## config.mk

```make
export PLATFORM = asap7
export DESIGN_NAME = prog_loader
export DESIGN_NICKNAME = d
export VERILOG_FILES = /design/src/rtl/prog_loader.sv
export SDC_FILE = /design/constraint.sdc
export NUM_CORES = 1
export LEC_CHECK = 0
export ABC_AREA = 1
export BUFFER_PORTS_ARGS = -buffer_cell BUFx2_ASAP7_75t_R
export CORE_ASPECT_RATIO = 1.75
export CORE_MARGIN = 1
export CORE_UTILIZATION = 30
export CORNER = TC
export CTS_CLUSTER_SIZE = 12
export DETAILED_ROUTE_END_ITERATION = 16
export GPL_TIMING_DRIVEN = 0
export MAX_ROUTING_LAYER = M5
export PLACE_DENSITY = 0.61
export SYNTH_ARGS = -nofsm -noshare
export SYNTH_HDL_FRONTEND = slang
export SYNTH_SLANG_ARGS = --single-unit
```

## constraint.sdc

```tcl
# times in ps, capacitances in fF
create_clock -name clk -period 400 [get_ports clk]
set_input_delay 20 -clock clk [delete_from_list [all_inputs] [get_ports clk]]
set_output_delay 20 -clock clk [all_outputs]
set_load 3 [all_outputs]
```

## src/rtl/prog_loader.sv

```systemverilog
// Boot-time program loader: takes a framed byte stream from the host link,
// assembles 16-bit instruction words, writes them into instruction memory
// while the core is held in reset, then releases the core on a good checksum.
module prog_loader #(
    parameter int          ADDR_W         = 12,
    parameter int          WORD_W         = 16,
    parameter logic [7:0]  SYNC_BYTE      = 8'hA5,
    parameter int          TIMEOUT_CYCLES = 1000000
) (
    input  logic              clk,
    input  logic              rst,
    input  logic [7:0]        rx_data,
    input  logic              rx_valid,
    input  logic              pause_toggle,
    output logic              imem_we,
    output logic [ADDR_W-1:0] imem_addr,
    output logic [WORD_W-1:0] imem_wdata,
    output logic              cpu_rst,
    output logic              run_en,
    output logic              busy,
    output logic              done,
    output logic              err
);

    // Index needs one extra bit so a full 2^ADDR_W-word image can be counted.
    localparam int          IDX_W     = ADDR_W + 1;
    localparam int          TW        = (TIMEOUT_CYCLES > 2) ? $clog2(TIMEOUT_CYCLES) : 1;
    localparam logic [TW-1:0] TO_LAST = TW'(TIMEOUT_CYCLES - 1);
    localparam logic [31:0] MAX_WORDS = 32'(1) << ADDR_W;

    typedef enum logic [2:0] {
        IDLE, CNT_HI, CNT_LO, DATA_HI, DATA_LO, CHK, RUN, ERR
    } state_t;

    state_t             state_reg, state_next;
    logic [15:0]        cnt_reg, cnt_next;
    logic [IDX_W-1:0]   idx_reg, idx_next;
    logic [7:0]         acc_reg, acc_next;
    logic [7:0]         hi_reg, hi_next;
    logic [TW-1:0]      idle_reg, idle_next;
    logic               we_reg, we_next;
    logic [ADDR_W-1:0]  addr_reg, addr_next;
    logic [WORD_W-1:0]  wdata_reg, wdata_next;
    logic               cpu_rst_reg, cpu_rst_next;
    logic               run_en_reg, run_en_next;
    logic               busy_reg, busy_next;
    logic               done_reg, done_next;
    logic               err_reg, err_next;

    logic               sync_hit;
    logic [15:0]        cnt_rx;
    logic [IDX_W-1:0]   idx_inc;

    assign sync_hit = rx_valid && (rx_data == SYNC_BYTE);
    assign cnt_rx   = {hi_reg, rx_data};
    assign idx_inc  = idx_reg + IDX_W'(1);

    // State and every output are registered here.
    always_ff @(posedge clk or posedge rst) begin
        if (rst) begin
            state_reg   <= IDLE;
            cnt_reg     <= '0;
            idx_reg     <= '0;
            acc_reg     <= '0;
            hi_reg      <= '0;
            idle_reg    <= '0;
            we_reg      <= 1'b0;
            addr_reg    <= '0;
            wdata_reg   <= '0;
            cpu_rst_reg <= 1'b1;
            run_en_reg  <= 1'b0;
            busy_reg    <= 1'b0;
            done_reg    <= 1'b0;
            err_reg     <= 1'b0;
        end else begin
            state_reg   <= state_next;
            cnt_reg     <= cnt_next;
            idx_reg     <= idx_next;
            acc_reg     <= acc_next;
            hi_reg      <= hi_next;
            idle_reg    <= idle_next;
            we_reg      <= we_next;
            addr_reg    <= addr_next;
            wdata_reg   <= wdata_next;
            cpu_rst_reg <= cpu_rst_next;
            run_en_reg  <= run_en_next;
            busy_reg    <= busy_next;
            done_reg    <= done_next;
            err_reg     <= err_next;
        end
    end

    // Frame parser: next state and next values of all registered outputs.
    always_comb begin
        state_next   = state_reg;
        cnt_next     = cnt_reg;
        idx_next     = idx_reg;
        acc_next     = acc_reg;
        hi_next      = hi_reg;
        idle_next    = '0;
        we_next      = 1'b0;
        addr_next    = addr_reg;
        wdata_next   = wdata_reg;
        cpu_rst_next = cpu_rst_reg;
        run_en_next  = run_en_reg;
        done_next    = done_reg;
        err_next     = err_reg;

        case (state_reg)
            IDLE, ERR, RUN: begin
                // A new SYNC always restarts the load, even over a pause request.
                if (sync_hit) begin
                    state_next   = CNT_HI;
                    cpu_rst_next = 1'b1;
                    run_en_next  = 1'b0;
                    done_next    = 1'b0;
                    err_next     = 1'b0;
                    idx_next     = '0;
                    acc_next     = '0;
                end else if (state_reg == RUN && pause_toggle) begin
                    run_en_next = ~run_en_reg;
                end
            end
            default: begin
                if (rx_valid) begin
                    if (state_reg != CHK) begin
                        acc_next = acc_reg ^ rx_data;
                    end
                    case (state_reg)
                        CNT_HI: begin
                            hi_next    = rx_data;
                            state_next = CNT_LO;
                        end
                        CNT_LO: begin
                            cnt_next = cnt_rx;
                            if (cnt_rx == 16'd0 || 32'(cnt_rx) > MAX_WORDS) begin
                                state_next = ERR;
                                err_next   = 1'b1;
                            end else begin
                                state_next = DATA_HI;
                            end
                        end
                        DATA_HI: begin
                            hi_next    = rx_data;
                            state_next = DATA_LO;
                        end
                        DATA_LO: begin
                            we_next    = 1'b1;
                            addr_next  = idx_reg[ADDR_W-1:0];
                            wdata_next = {hi_reg, rx_data};
                            idx_next   = idx_inc;
                            state_next = (32'(idx_inc) == 32'(cnt_reg)) ? CHK : DATA_HI;
                        end
                        default: begin
                            // CHK byte: release the core only on an exact match.
                            if (rx_data == acc_reg) begin
                                state_next   = RUN;
                                cpu_rst_next = 1'b0;
                                run_en_next  = 1'b1;
                                done_next    = 1'b1;
                            end else begin
                                state_next = ERR;
                                err_next   = 1'b1;
                            end
                        end
                    endcase
                end else if (idle_reg == TO_LAST) begin
                    // Host went silent mid-frame: abandon the load.
                    state_next = ERR;
                    err_next   = 1'b1;
                end else begin
                    idle_next = idle_reg + TW'(1);
                end
            end
        endcase

        busy_next = (state_next == CNT_HI) || (state_next == CNT_LO) ||
                    (state_next == DATA_HI) || (state_next == DATA_LO) ||
                    (state_next == CHK);
    end

    assign imem_we    = we_reg;
    assign imem_addr  = addr_reg;
    assign imem_wdata = wdata_reg;
    assign cpu_rst    = cpu_rst_reg;
    assign run_en     = run_en_reg;
    assign busy       = busy_reg;
    assign done       = done_reg;
    assign err        = err_reg;

endmodule

```

==> impl_metrics.env, run 1 <==
export IMPL_status="complete, no violations"
export IMPL_vias=5779
export IMPL_synth_most_common_cell="INVx1"
export IMPL_die_h_um=24.5
export IMPL_setup_tns_ps=0
export IMPL_synthCells=645
export IMPL_cp_arrival_ps=417
export IMPL_ys_warnings_count=1
export IMPL_leakage_nw=66.3
export IMPL_synthTopCellsByCount="INVx1 (129), DFFASRHQNx1 (102), NOR2x1 (77), AO21x1 (72), NAND2x1 (45)"
export IMPL_htreeDepth=3
export IMPL_crit_fanout=4
export IMPL_clk_pin_slew_ps=20
export IMPL_ant_nets=0
export IMPL_wl_per_cell_um=1.84
export IMPL_synth_top_cell_area_share_pct=44.7
export IMPL_multi_input_area_sq_um=40.4
export IMPL_total_power_mw=1.31
export IMPL_cts_sinks=102
export IMPL_nets=826
export IMPL_max_slew_margin_pct=65.0
export IMPL_die_area_sq_um=363
export IMPL_synth_top_cell_by_area="DFFASRHQNx1"
export IMPL_place_gp_congestion=0.607
export IMPL_tightest_slew_ps=112
export IMPL_grt_total_usage_pct=8.18
export IMPL_root_buffer="BUFx8"
export IMPL_rsz0062_at_grt="no"
export IMPL_dpl_cell_area_sq_um=99.8
export IMPL_dr_wl_m3_um=1100
export IMPL_grt_ovfl_total=0
export IMPL_end_kind="flop"
export IMPL_fp_coreArea_sq_um=283
export IMPL_async_reset_ff_share_pct=100
export IMPL_min_period_ps=378
export IMPL_largest_reg_flops=20
export IMPL_avgSynthCellArea_sq_um=0.134
export IMPL_crit_required_ps=440
export IMPL_grt_pass1_wl_um=2840
export IMPL_timing_hold_ws_ps=9.94
export IMPL_postCtsSetupBuffers=0
export IMPL_finalCritPeriodShare_pct=94.4
export IMPL_via_per_inst=5.88
export IMPL_critPathKind="flop to flop"
export IMPL_setup_ws_ps=22.5
export IMPL_first_pass_iters=4
export IMPL_synth_top_flop_cell="DFFASRHQNx1"
export IMPL_seq_area_frac_synth_pct=44.7
export IMPL_finalSetupViolCount=0
export IMPL_hold_viol_final=0
export IMPL_m2Wirelength_um=569
export IMPL_grt_pass1_vias=5545
export IMPL_hpwl_um=1440
export IMPL_ir_drop_mv=3.42
export IMPL_worstHoldPathType="input pin to flop"
export IMPL_port_buffers=45
export IMPL_maxSlewViolCount=0
export IMPL_cts_tree="done"
export IMPL_wl_um=1810
export IMPL_fin_worst_skew_ps=3.70
export IMPL_ys_types=30
export IMPL_area_growth_pct=19.1
export IMPL_drt_iter0_drc=115
export IMPL_rows=82
export IMPL_clk_path_buf_depth=2
export IMPL_place_ws_ps=21.3
export IMPL_antennaDiodeCount=0
export IMPL_cts_inserted_buffers=9
export IMPL_routed_wl_m4_um=75
export IMPL_ys_ff_latch=102
export IMPL_start_util_pct=30.6
export IMPL_drv_cap=0
export IMPL_clock_latency_ps=58
export IMPL_route_detailed_drc=0
export IMPL_start_kind="flop"
export IMPL_grt_max_degree=45
export IMPL_p_per_area_mw_per_mm2=12700
export IMPL_final_seq_area_sq_um=38.7
export IMPL_synth_area_leaders="DFFASRHQNx1 (45%), NOR2x1 (7.8%), AO21x1 (7.3%), INVx1 (6.5%), NAND2x1 (4.5%)"
export IMPL_fmax_mhz=2650
export IMPL_final_cell_area_sq_um=103
export IMPL_drive_gt1_share_pct=18.9
export IMPL_die_x_um=14.8
export IMPL_synth_area_sq_um=86.6
export IMPL_ios=46
export IMPL_nFillCells=1457
routing by layer:
layer | up-vias | part of all wire [%] | GRT usage, %
M2 | 3263 | 31 | 10.6
M3 | 183 | 61 | 16.0
M1 | 2281 | - | -
M7 | - | 0 | -
M4 | 52 | 4.1 | 1.40
M5 | 0 | 3.5 | 2.02
M6 | 0 | 0 | -
through the flow:
stage                     util [%]  std cells
final                         36.4        983
after global routing          36.4        983
after CTS                     36.4        983
after detailed placement      35.2        957
after global placement        35.0        955
after floorplan                  -        746
report_power, final:
part	internal, mW	switching [mW]	leakage (nW)
sequential	0.395	0.0752	16.4
combinational	0.271	0.344	46.4
clock	0.114	0.108	3.47
cell families (layout without fill, tap and decap cells):
group,after synthesis,count (layout),share of synthesized area (%)
xor+xnor,22,22,4.09
flops,102,102,44.7
other cells,1,102,0.0505
simple gates,231,231,26.6
compound gates,137,137,15.9
buf+inv,152,225,8.66
critical path: stages (launching register included):
cell and delay (ps):
DFFASRHQNx1 78, NOR2x1 27, NAND2x1 26, INVx1 25, NAND2x1 25, NOR2x1 27
NOR2x2 20, XOR2x1 27, NOR3x1 20, AOI21x1 26, NAND2x1 15, AOI21x1 19
NAND2x1 12, NAND2x1 11
cell type report:
class	instances	share of cell area, %
buffer	22	1.74
tie	102	4.33
inverter	130	5.56
sequential	102	37.5
tap	164	4.64
clock buffer	13	2.19
clock inverter	3	0.269
timing repair buffer	57	4.62
multi-input combinational	390	39.2
worst paths after layout:
path / startpoint / end / slack (ps) / cells past startpoint
setup / recovery: idx_reg[8] / busy / 22 / 13
hold / removal: rx_data[7] / cnt_reg[7] / 10 / 3
setup reg to reg: idx_reg[8] / busy / 22 / 13
hold reg to reg: cpu_rst / cpu_rst / 57 / 1
max in group asynchronous: rst / imem_addr[2] / 257 / 6
min in group asynchronous: rst / busy / 14 / 4
repair_timing:
item,4_1_cts,5_1_grt
gates resized for setup,0,0
hold buffers,10,0
endpoints found under the hold margin,44,0
cells in the final DEF, fill, tap and decap left out, drive strengths merged:
cell	synthesis	routed
INV	130	133
DFFASRHQN	102	102
TIEHI	1	102
BUF	22	92
NOR2	82	82
AO21	72	72
NAND2	48	48
AND3	41	41
OAI21	24	24
XOR2	21	21
AND2	18	18
AOI21	16	16
NAND3	14	14
AO32	14	14
NOR3	14	14
OA21	10	10
AND4	9	9
OR4	3	3
OR3	2	2
AO221	1	1
XNOR2	1	1
(Power assumes the default switching activity.)
==> run 2, diff against run 1 <==
--- a/config.mk
+++ b/config.mk
@@ -6,7 +6,7 @@
 export NUM_CORES = 1
 export LEC_CHECK = 0
 export ABC_AREA = 1
-export BUFFER_PORTS_ARGS = -buffer_cell BUFx2_ASAP7_75t_R
+export BUFFER_PORTS_ARGS = -buffer_cell BUFx3_ASAP7_75t_R
 export CORE_ASPECT_RATIO = 1.75
 export CORE_MARGIN = 1
 export CORE_UTILIZATION = 30
==> impl_metrics.env, run 2 (same netlist as run 1, synthesis figures left out) <==
export IMPL_drv_cap=0
export IMPL_die_x_um=14.8
export IMPL_layout_commonest_cell="INVx1"
export IMPL_maxSlewViolCount=0
export IMPL_antennaDiodeCount=0
export IMPL_clock_latency_ps=58
export IMPL_cts_tree="done"
export IMPL_first_pass_iters=4
export IMPL_finalSetupViolCount=0
export IMPL_cts_inserted_buffers=9
export IMPL_setup_tns_ps=0
export IMPL_post_cts_resized=0
export IMPL_start_kind="flop"
export IMPL_clk_pin_slew_ps=21
export IMPL_nFillCells=1409
export IMPL_ir_drop_mv=4.03
export IMPL_area_growth_pct=19.6
export IMPL_grt_pass1_wl_um=2800
export IMPL_critPathKind="flop to flop"
export IMPL_hold_viol_final=0
export IMPL_cp_arrival_ps=417
export IMPL_finalCritPeriodShare_pct=94.2
export IMPL_worstHoldPathType="input pin to flop"
export IMPL_die_h_um=24.5
export IMPL_status="complete, no violations"
export IMPL_layout_common_cells="INVx1 (128), DFFASRHQNx1 (102), TIEHIx1 (102)"
export IMPL_drive_gt1_share_pct=18.9
export IMPL_die_area_sq_um=363
export IMPL_grt_ovfl_total=0
export IMPL_rsz0062_at_grt="no"
export IMPL_total_power_mw=1.31
export IMPL_max_slew_margin_pct=66.2
export IMPL_fp_coreArea_sq_um=283
export IMPL_crit_required_ps=440
export IMPL_worst_r2r_setup_slack_ps=23
export IMPL_place_gp_congestion=0.603
export IMPL_tightest_slew_ps=108
export IMPL_grt_max_degree=45
export IMPL_grt_total_usage_pct=8.05
export IMPL_htreeDepth=3
export IMPL_rows=82
export IMPL_fin_worst_skew_ps=4.33
export IMPL_end_kind="flop"
export IMPL_wl_per_cell_um=1.83
export IMPL_port_buffers=45
export IMPL_start_util_pct=30.6
export IMPL_nets=826
export IMPL_final_seq_area_sq_um=38.7
export IMPL_routed_wl_m4_um=62
export IMPL_fmax_mhz=2650
export IMPL_route_detailed_drc=0
export IMPL_cts_sinks=102
export IMPL_dr_wl_m3_um=1080
export IMPL_min_period_ps=377
export IMPL_leakage_nw=67.6
export IMPL_vias=5767
export IMPL_via_per_inst=5.87
export IMPL_m2Wirelength_um=576
export IMPL_grt_pass1_vias=5407
export IMPL_wl_um=1800
export IMPL_multi_input_area_sq_um=40.4
export IMPL_largest_reg_flops=20
export IMPL_ios=46
export IMPL_drt_iter0_drc=102
export IMPL_p_per_area_mw_per_mm2=12700
export IMPL_hpwl_um=1430
export IMPL_crit_fanout=4
export IMPL_clk_path_buf_depth=2
export IMPL_ant_nets=0
export IMPL_root_buffer="BUFx8"
run 2: critical path: stages (launching register included):
cell and delay (ps):
DFFASRHQNx1 79, NOR2x1 27, NAND2x1 25, INVx1 25
NAND2x1 24, NOR2x1 27, NOR2x2 20, XOR2x1 27
NOR3x1 20, AOI21x1 25, NAND2x1 15, AOI21x1 18
NAND2x1 12, NAND2x1 11
run 2: per-layer routing:
layer | track usage (%) | vias up | part of all wire (%)
M3 | 15.2 | 171 | 60
M2 | 10.8 | 3248 | 32
M4 | 1.09 | 67 | 3.5
M1 | - | 2281 | -
M6 | - | 0 | 0
M5 | 2.52 | 0 | 4.2
M7 | - | - | 0
run 2: path summary, 6_finish.rpt:
check | startpoint | endpoint | cells after the start
hold reg to reg | cpu_rst | cpu_rst | 1
hold / removal | rx_data[7] | cnt_reg[7] | 3
setup reg to reg | idx_reg[8] | busy | 13
setup / recovery | idx_reg[8] | busy | 13
max in group asynchronous | rst | imem_addr[10] | 6
min in group asynchronous | rst | done | 4
run 2: timing repair:
action,in CTS,in global routing
hold endpoints to repair,47,0
setup buffers,0,0
endpoints found under the setup margin,0,0
hold buffers,10,0
run 2: area by class of cell:
class | count | share of cell area, %
Inverter | 130 | 5.53
Multi-Input combinational cell | 390 | 39.0
Clock inverter | 6 | 0.535
Buffer | 22 | 1.73
Sequential cell | 102 | 37.3
Clock buffer | 10 | 1.69
Tie cell | 102 | 4.31
Tap cell | 164 | 4.62
Timing Repair Buffer | 57 | 5.24
run 2: power by group:
part           switching, mW  internal, mW
clock                  0.113        0.0932
combinational          0.346         0.289
sequential            0.0744         0.395
total                  0.534         0.777
run 2: per-stage QoR:
stage | cell area [sq um] | hold WS, ps | util, % | instances | setup WS, ps
floorplan | 91.0 | 27.9 | - | 746 | 59.5
global route | 104 | 3.49 | 36.5 | 983 | 5.33
finish | 104 | 5.39 | 36.5 | 983 | 23.3
CTS | 104 | 2.45 | 36.5 | 983 | 21.1
detailed placement | 101 | 43.7 | 35.5 | 957 | 21.8
global placement | 99.7 | 52.3 | 35.2 | 955 | 22.9
==> run 3, diff against run 2 <==
--- a/config.mk
+++ b/config.mk
@@ -15,7 +15,7 @@
 export DETAILED_ROUTE_END_ITERATION = 16
 export GPL_TIMING_DRIVEN = 0
 export MAX_ROUTING_LAYER = M5
-export PLACE_DENSITY = 0.61
+export PLACE_DENSITY = 0.6
 export SYNTH_ARGS = -nofsm -noshare
 export SYNTH_HDL_FRONTEND = slang
 export SYNTH_SLANG_ARGS = --single-unit
==> constraint.sdc (replaced) <==
# times in ps, capacitances in fF
create_clock -name clk -period 445 [get_ports clk]
set_input_delay 22.25 -clock clk [delete_from_list [all_inputs] [get_ports clk]]
set_output_delay 22.25 -clock clk [all_outputs]
set_load 3 [all_outputs]
==> impl_metrics.env, run 3 (same netlist as run 1, synthesis figures left out) <==
export IMPL_crit_fanout=6
export IMPL_tightest_slew_ps=111
export IMPL_clk_path_buf_depth=2
export IMPL_cpMostUsedCell="NAND2x1"
export IMPL_place_gp_congestion=0.606
export IMPL_largest_reg_flops=20
export IMPL_hpwl_um=1440
export IMPL_start_kind="flop"
export IMPL_first_pass_iters=4
export IMPL_grt_pass1_wl_um=2890
export IMPL_postCtsSetupBuffers=0
export IMPL_leakage_nw=67.9
export IMPL_start_util_pct=30.6
export IMPL_critPathKind="flop to flop"
export IMPL_drt_iter0_drc=130
export IMPL_min_period_ps=377
export IMPL_vias=5702
export IMPL_post_cts_resized=0
export IMPL_route_detailed_drc=0
export IMPL_maxSlewViolCount=0
export IMPL_wl_per_cell_um=1.84
export IMPL_grt_total_usage_pct=8.27
export IMPL_cts_sinks=102
export IMPL_fmax_mhz=2650
export IMPL_final_seq_area_sq_um=38.7
export IMPL_hold_viol_final=0
export IMPL_rows=82
export IMPL_status="complete, no violations"
export IMPL_cp_arrival_ps=417
export IMPL_fp_coreArea_sq_um=283
export IMPL_multi_input_area_sq_um=40.4
export IMPL_cp_cell_sequence="NOR2x1 -> NAND2x2 -> NOR2x2 -> NAND3x1 -> NAND2x1 -> XOR2x2 -> NOR3x1 -> AOI21x1 -> NAND2x1 -> AOI21x1 -> NAND2x1 -> NAND2x1"
export IMPL_ir_drop_mv=3.69
export IMPL_die_x_um=14.8
export IMPL_drv_cap=0
export IMPL_final_util_pct=36.6
export IMPL_clock_latency_ps=58
export IMPL_nets=826
export IMPL_fin_worst_skew_ps=4.60
export IMPL_area_growth_pct=19.8
export IMPL_die_h_um=24.5
export IMPL_antennaDiodeCount=0
export IMPL_p_per_area_mw_per_mm2=11500
export IMPL_ios=46
export IMPL_htreeDepth=3
export IMPL_port_buffers=45
export IMPL_cts_tree="done"
export IMPL_die_area_sq_um=363
export IMPL_wl_um=1810
export IMPL_drive_gt1_share_pct=18.9
export IMPL_end_kind="flop"
export IMPL_grt_pass1_vias=5660
export IMPL_clk_pin_slew_ps=20
export IMPL_rsz0062_at_grt="no"
export IMPL_grt_max_degree=45
export IMPL_grt_ovfl_total=0
export IMPL_worstHoldPathType="input pin to flop"
export IMPL_crit_slowest_cell="DFFASRHQNx1"
export IMPL_via_per_inst=5.80
export IMPL_root_buffer="BUFx8"
export IMPL_slowest_delay_ps=79
export IMPL_finalSetupViolCount=0
export IMPL_finalCritPeriodShare_pct=84.7
export IMPL_ant_nets=0
export IMPL_nFillCells=1465
export IMPL_place_ws_ps=65.0
export IMPL_layout_commonest_cell="INVx1"
export IMPL_ctsHoldBuffers=10
export IMPL_layout_common_cells="INVx1 (128), DFFASRHQNx1 (102), TIEHIx1 (102)"
export IMPL_cts_inserted_buffers=9
export IMPL_crit_required_ps=485
export IMPL_setup_ws_ps=68.0
export IMPL_max_slew_margin_pct=65.4
==> run 3: changes by cell type in the layout (fill, tap and decap cells not counted), sizes merged <==
| cell | delta |
|---|---|
| BUF | +1 |
| INV | -1 |
==> run 3: power breakdown <==
part,internal [mW],leakage [nW],switching (mW)
clock network,0.0941,3.35,0.101
logic,0.260,48.1,0.312
registers,0.355,16.4,0.0671
total,0.709,67.9,0.480
==> run 3: through the flow <==
stage	TNS (ps)	power (mW)	std cells	hold slack, ps	instance area [sq um]
3_3_place_gp	-91.2	1.00	955	53.7	99.7
6_report	0	1.19	983	7.68	104
5_1_grt	0	1.24	983	4.86	104
2_1_floorplan	0	0.879	746	30.1	91.0
3_5_place_dp	0	1.00	957	45.5	101
4_1_cts	0	1.20	983	5.22	104
==> run 3: metal layers <==
metal	vias to the layer above	wire length (um)	track usage, %
M1	2281	-	-
M2	3166	583	11.1
M3	199	1100	15.8
M4	56	68	1.19
M5	0	64	2.25
M6	0	0	-
M7	-	0	-
==> run 3: layout make-up <==
class / instances / share of cell area (%)
Multi-Input combinational cell: 390 / 38.9
Sequential cell: 102 / 37.3
Inverter: 130 / 5.53
Timing Repair Buffer: 57 / 5.23
Tap cell: 164 / 4.61
Tie cell: 102 / 4.30
Clock buffer: 11 / 1.91
Buffer: 22 / 1.73
Clock inverter: 5 / 0.464
==> run 3: path summary, 6_finish.rpt <==
path	start	endpoint	slack [ps]	cells after the start
worst max register to register	idx_reg[2]	busy	68	12
worst min-delay path	rx_data[5]	imem_wdata[5]	8	3
max in group asynchronous	rst	idx_reg[10]	320	5
worst max-delay path	idx_reg[2]	busy	68	12
min in group asynchronous	rst	busy	12	4
worst min register to register	cpu_rst	cpu_rst	57	1
==> run 3: worst max-delay path: cells and delay by family (launching register included) <==
kind,cells,cell delay (ps)
DFF,1,79
and+or+nand+nor,9,194
xor gates and xnor gates,1,39
AOI/OAI and AO/OA,2,44
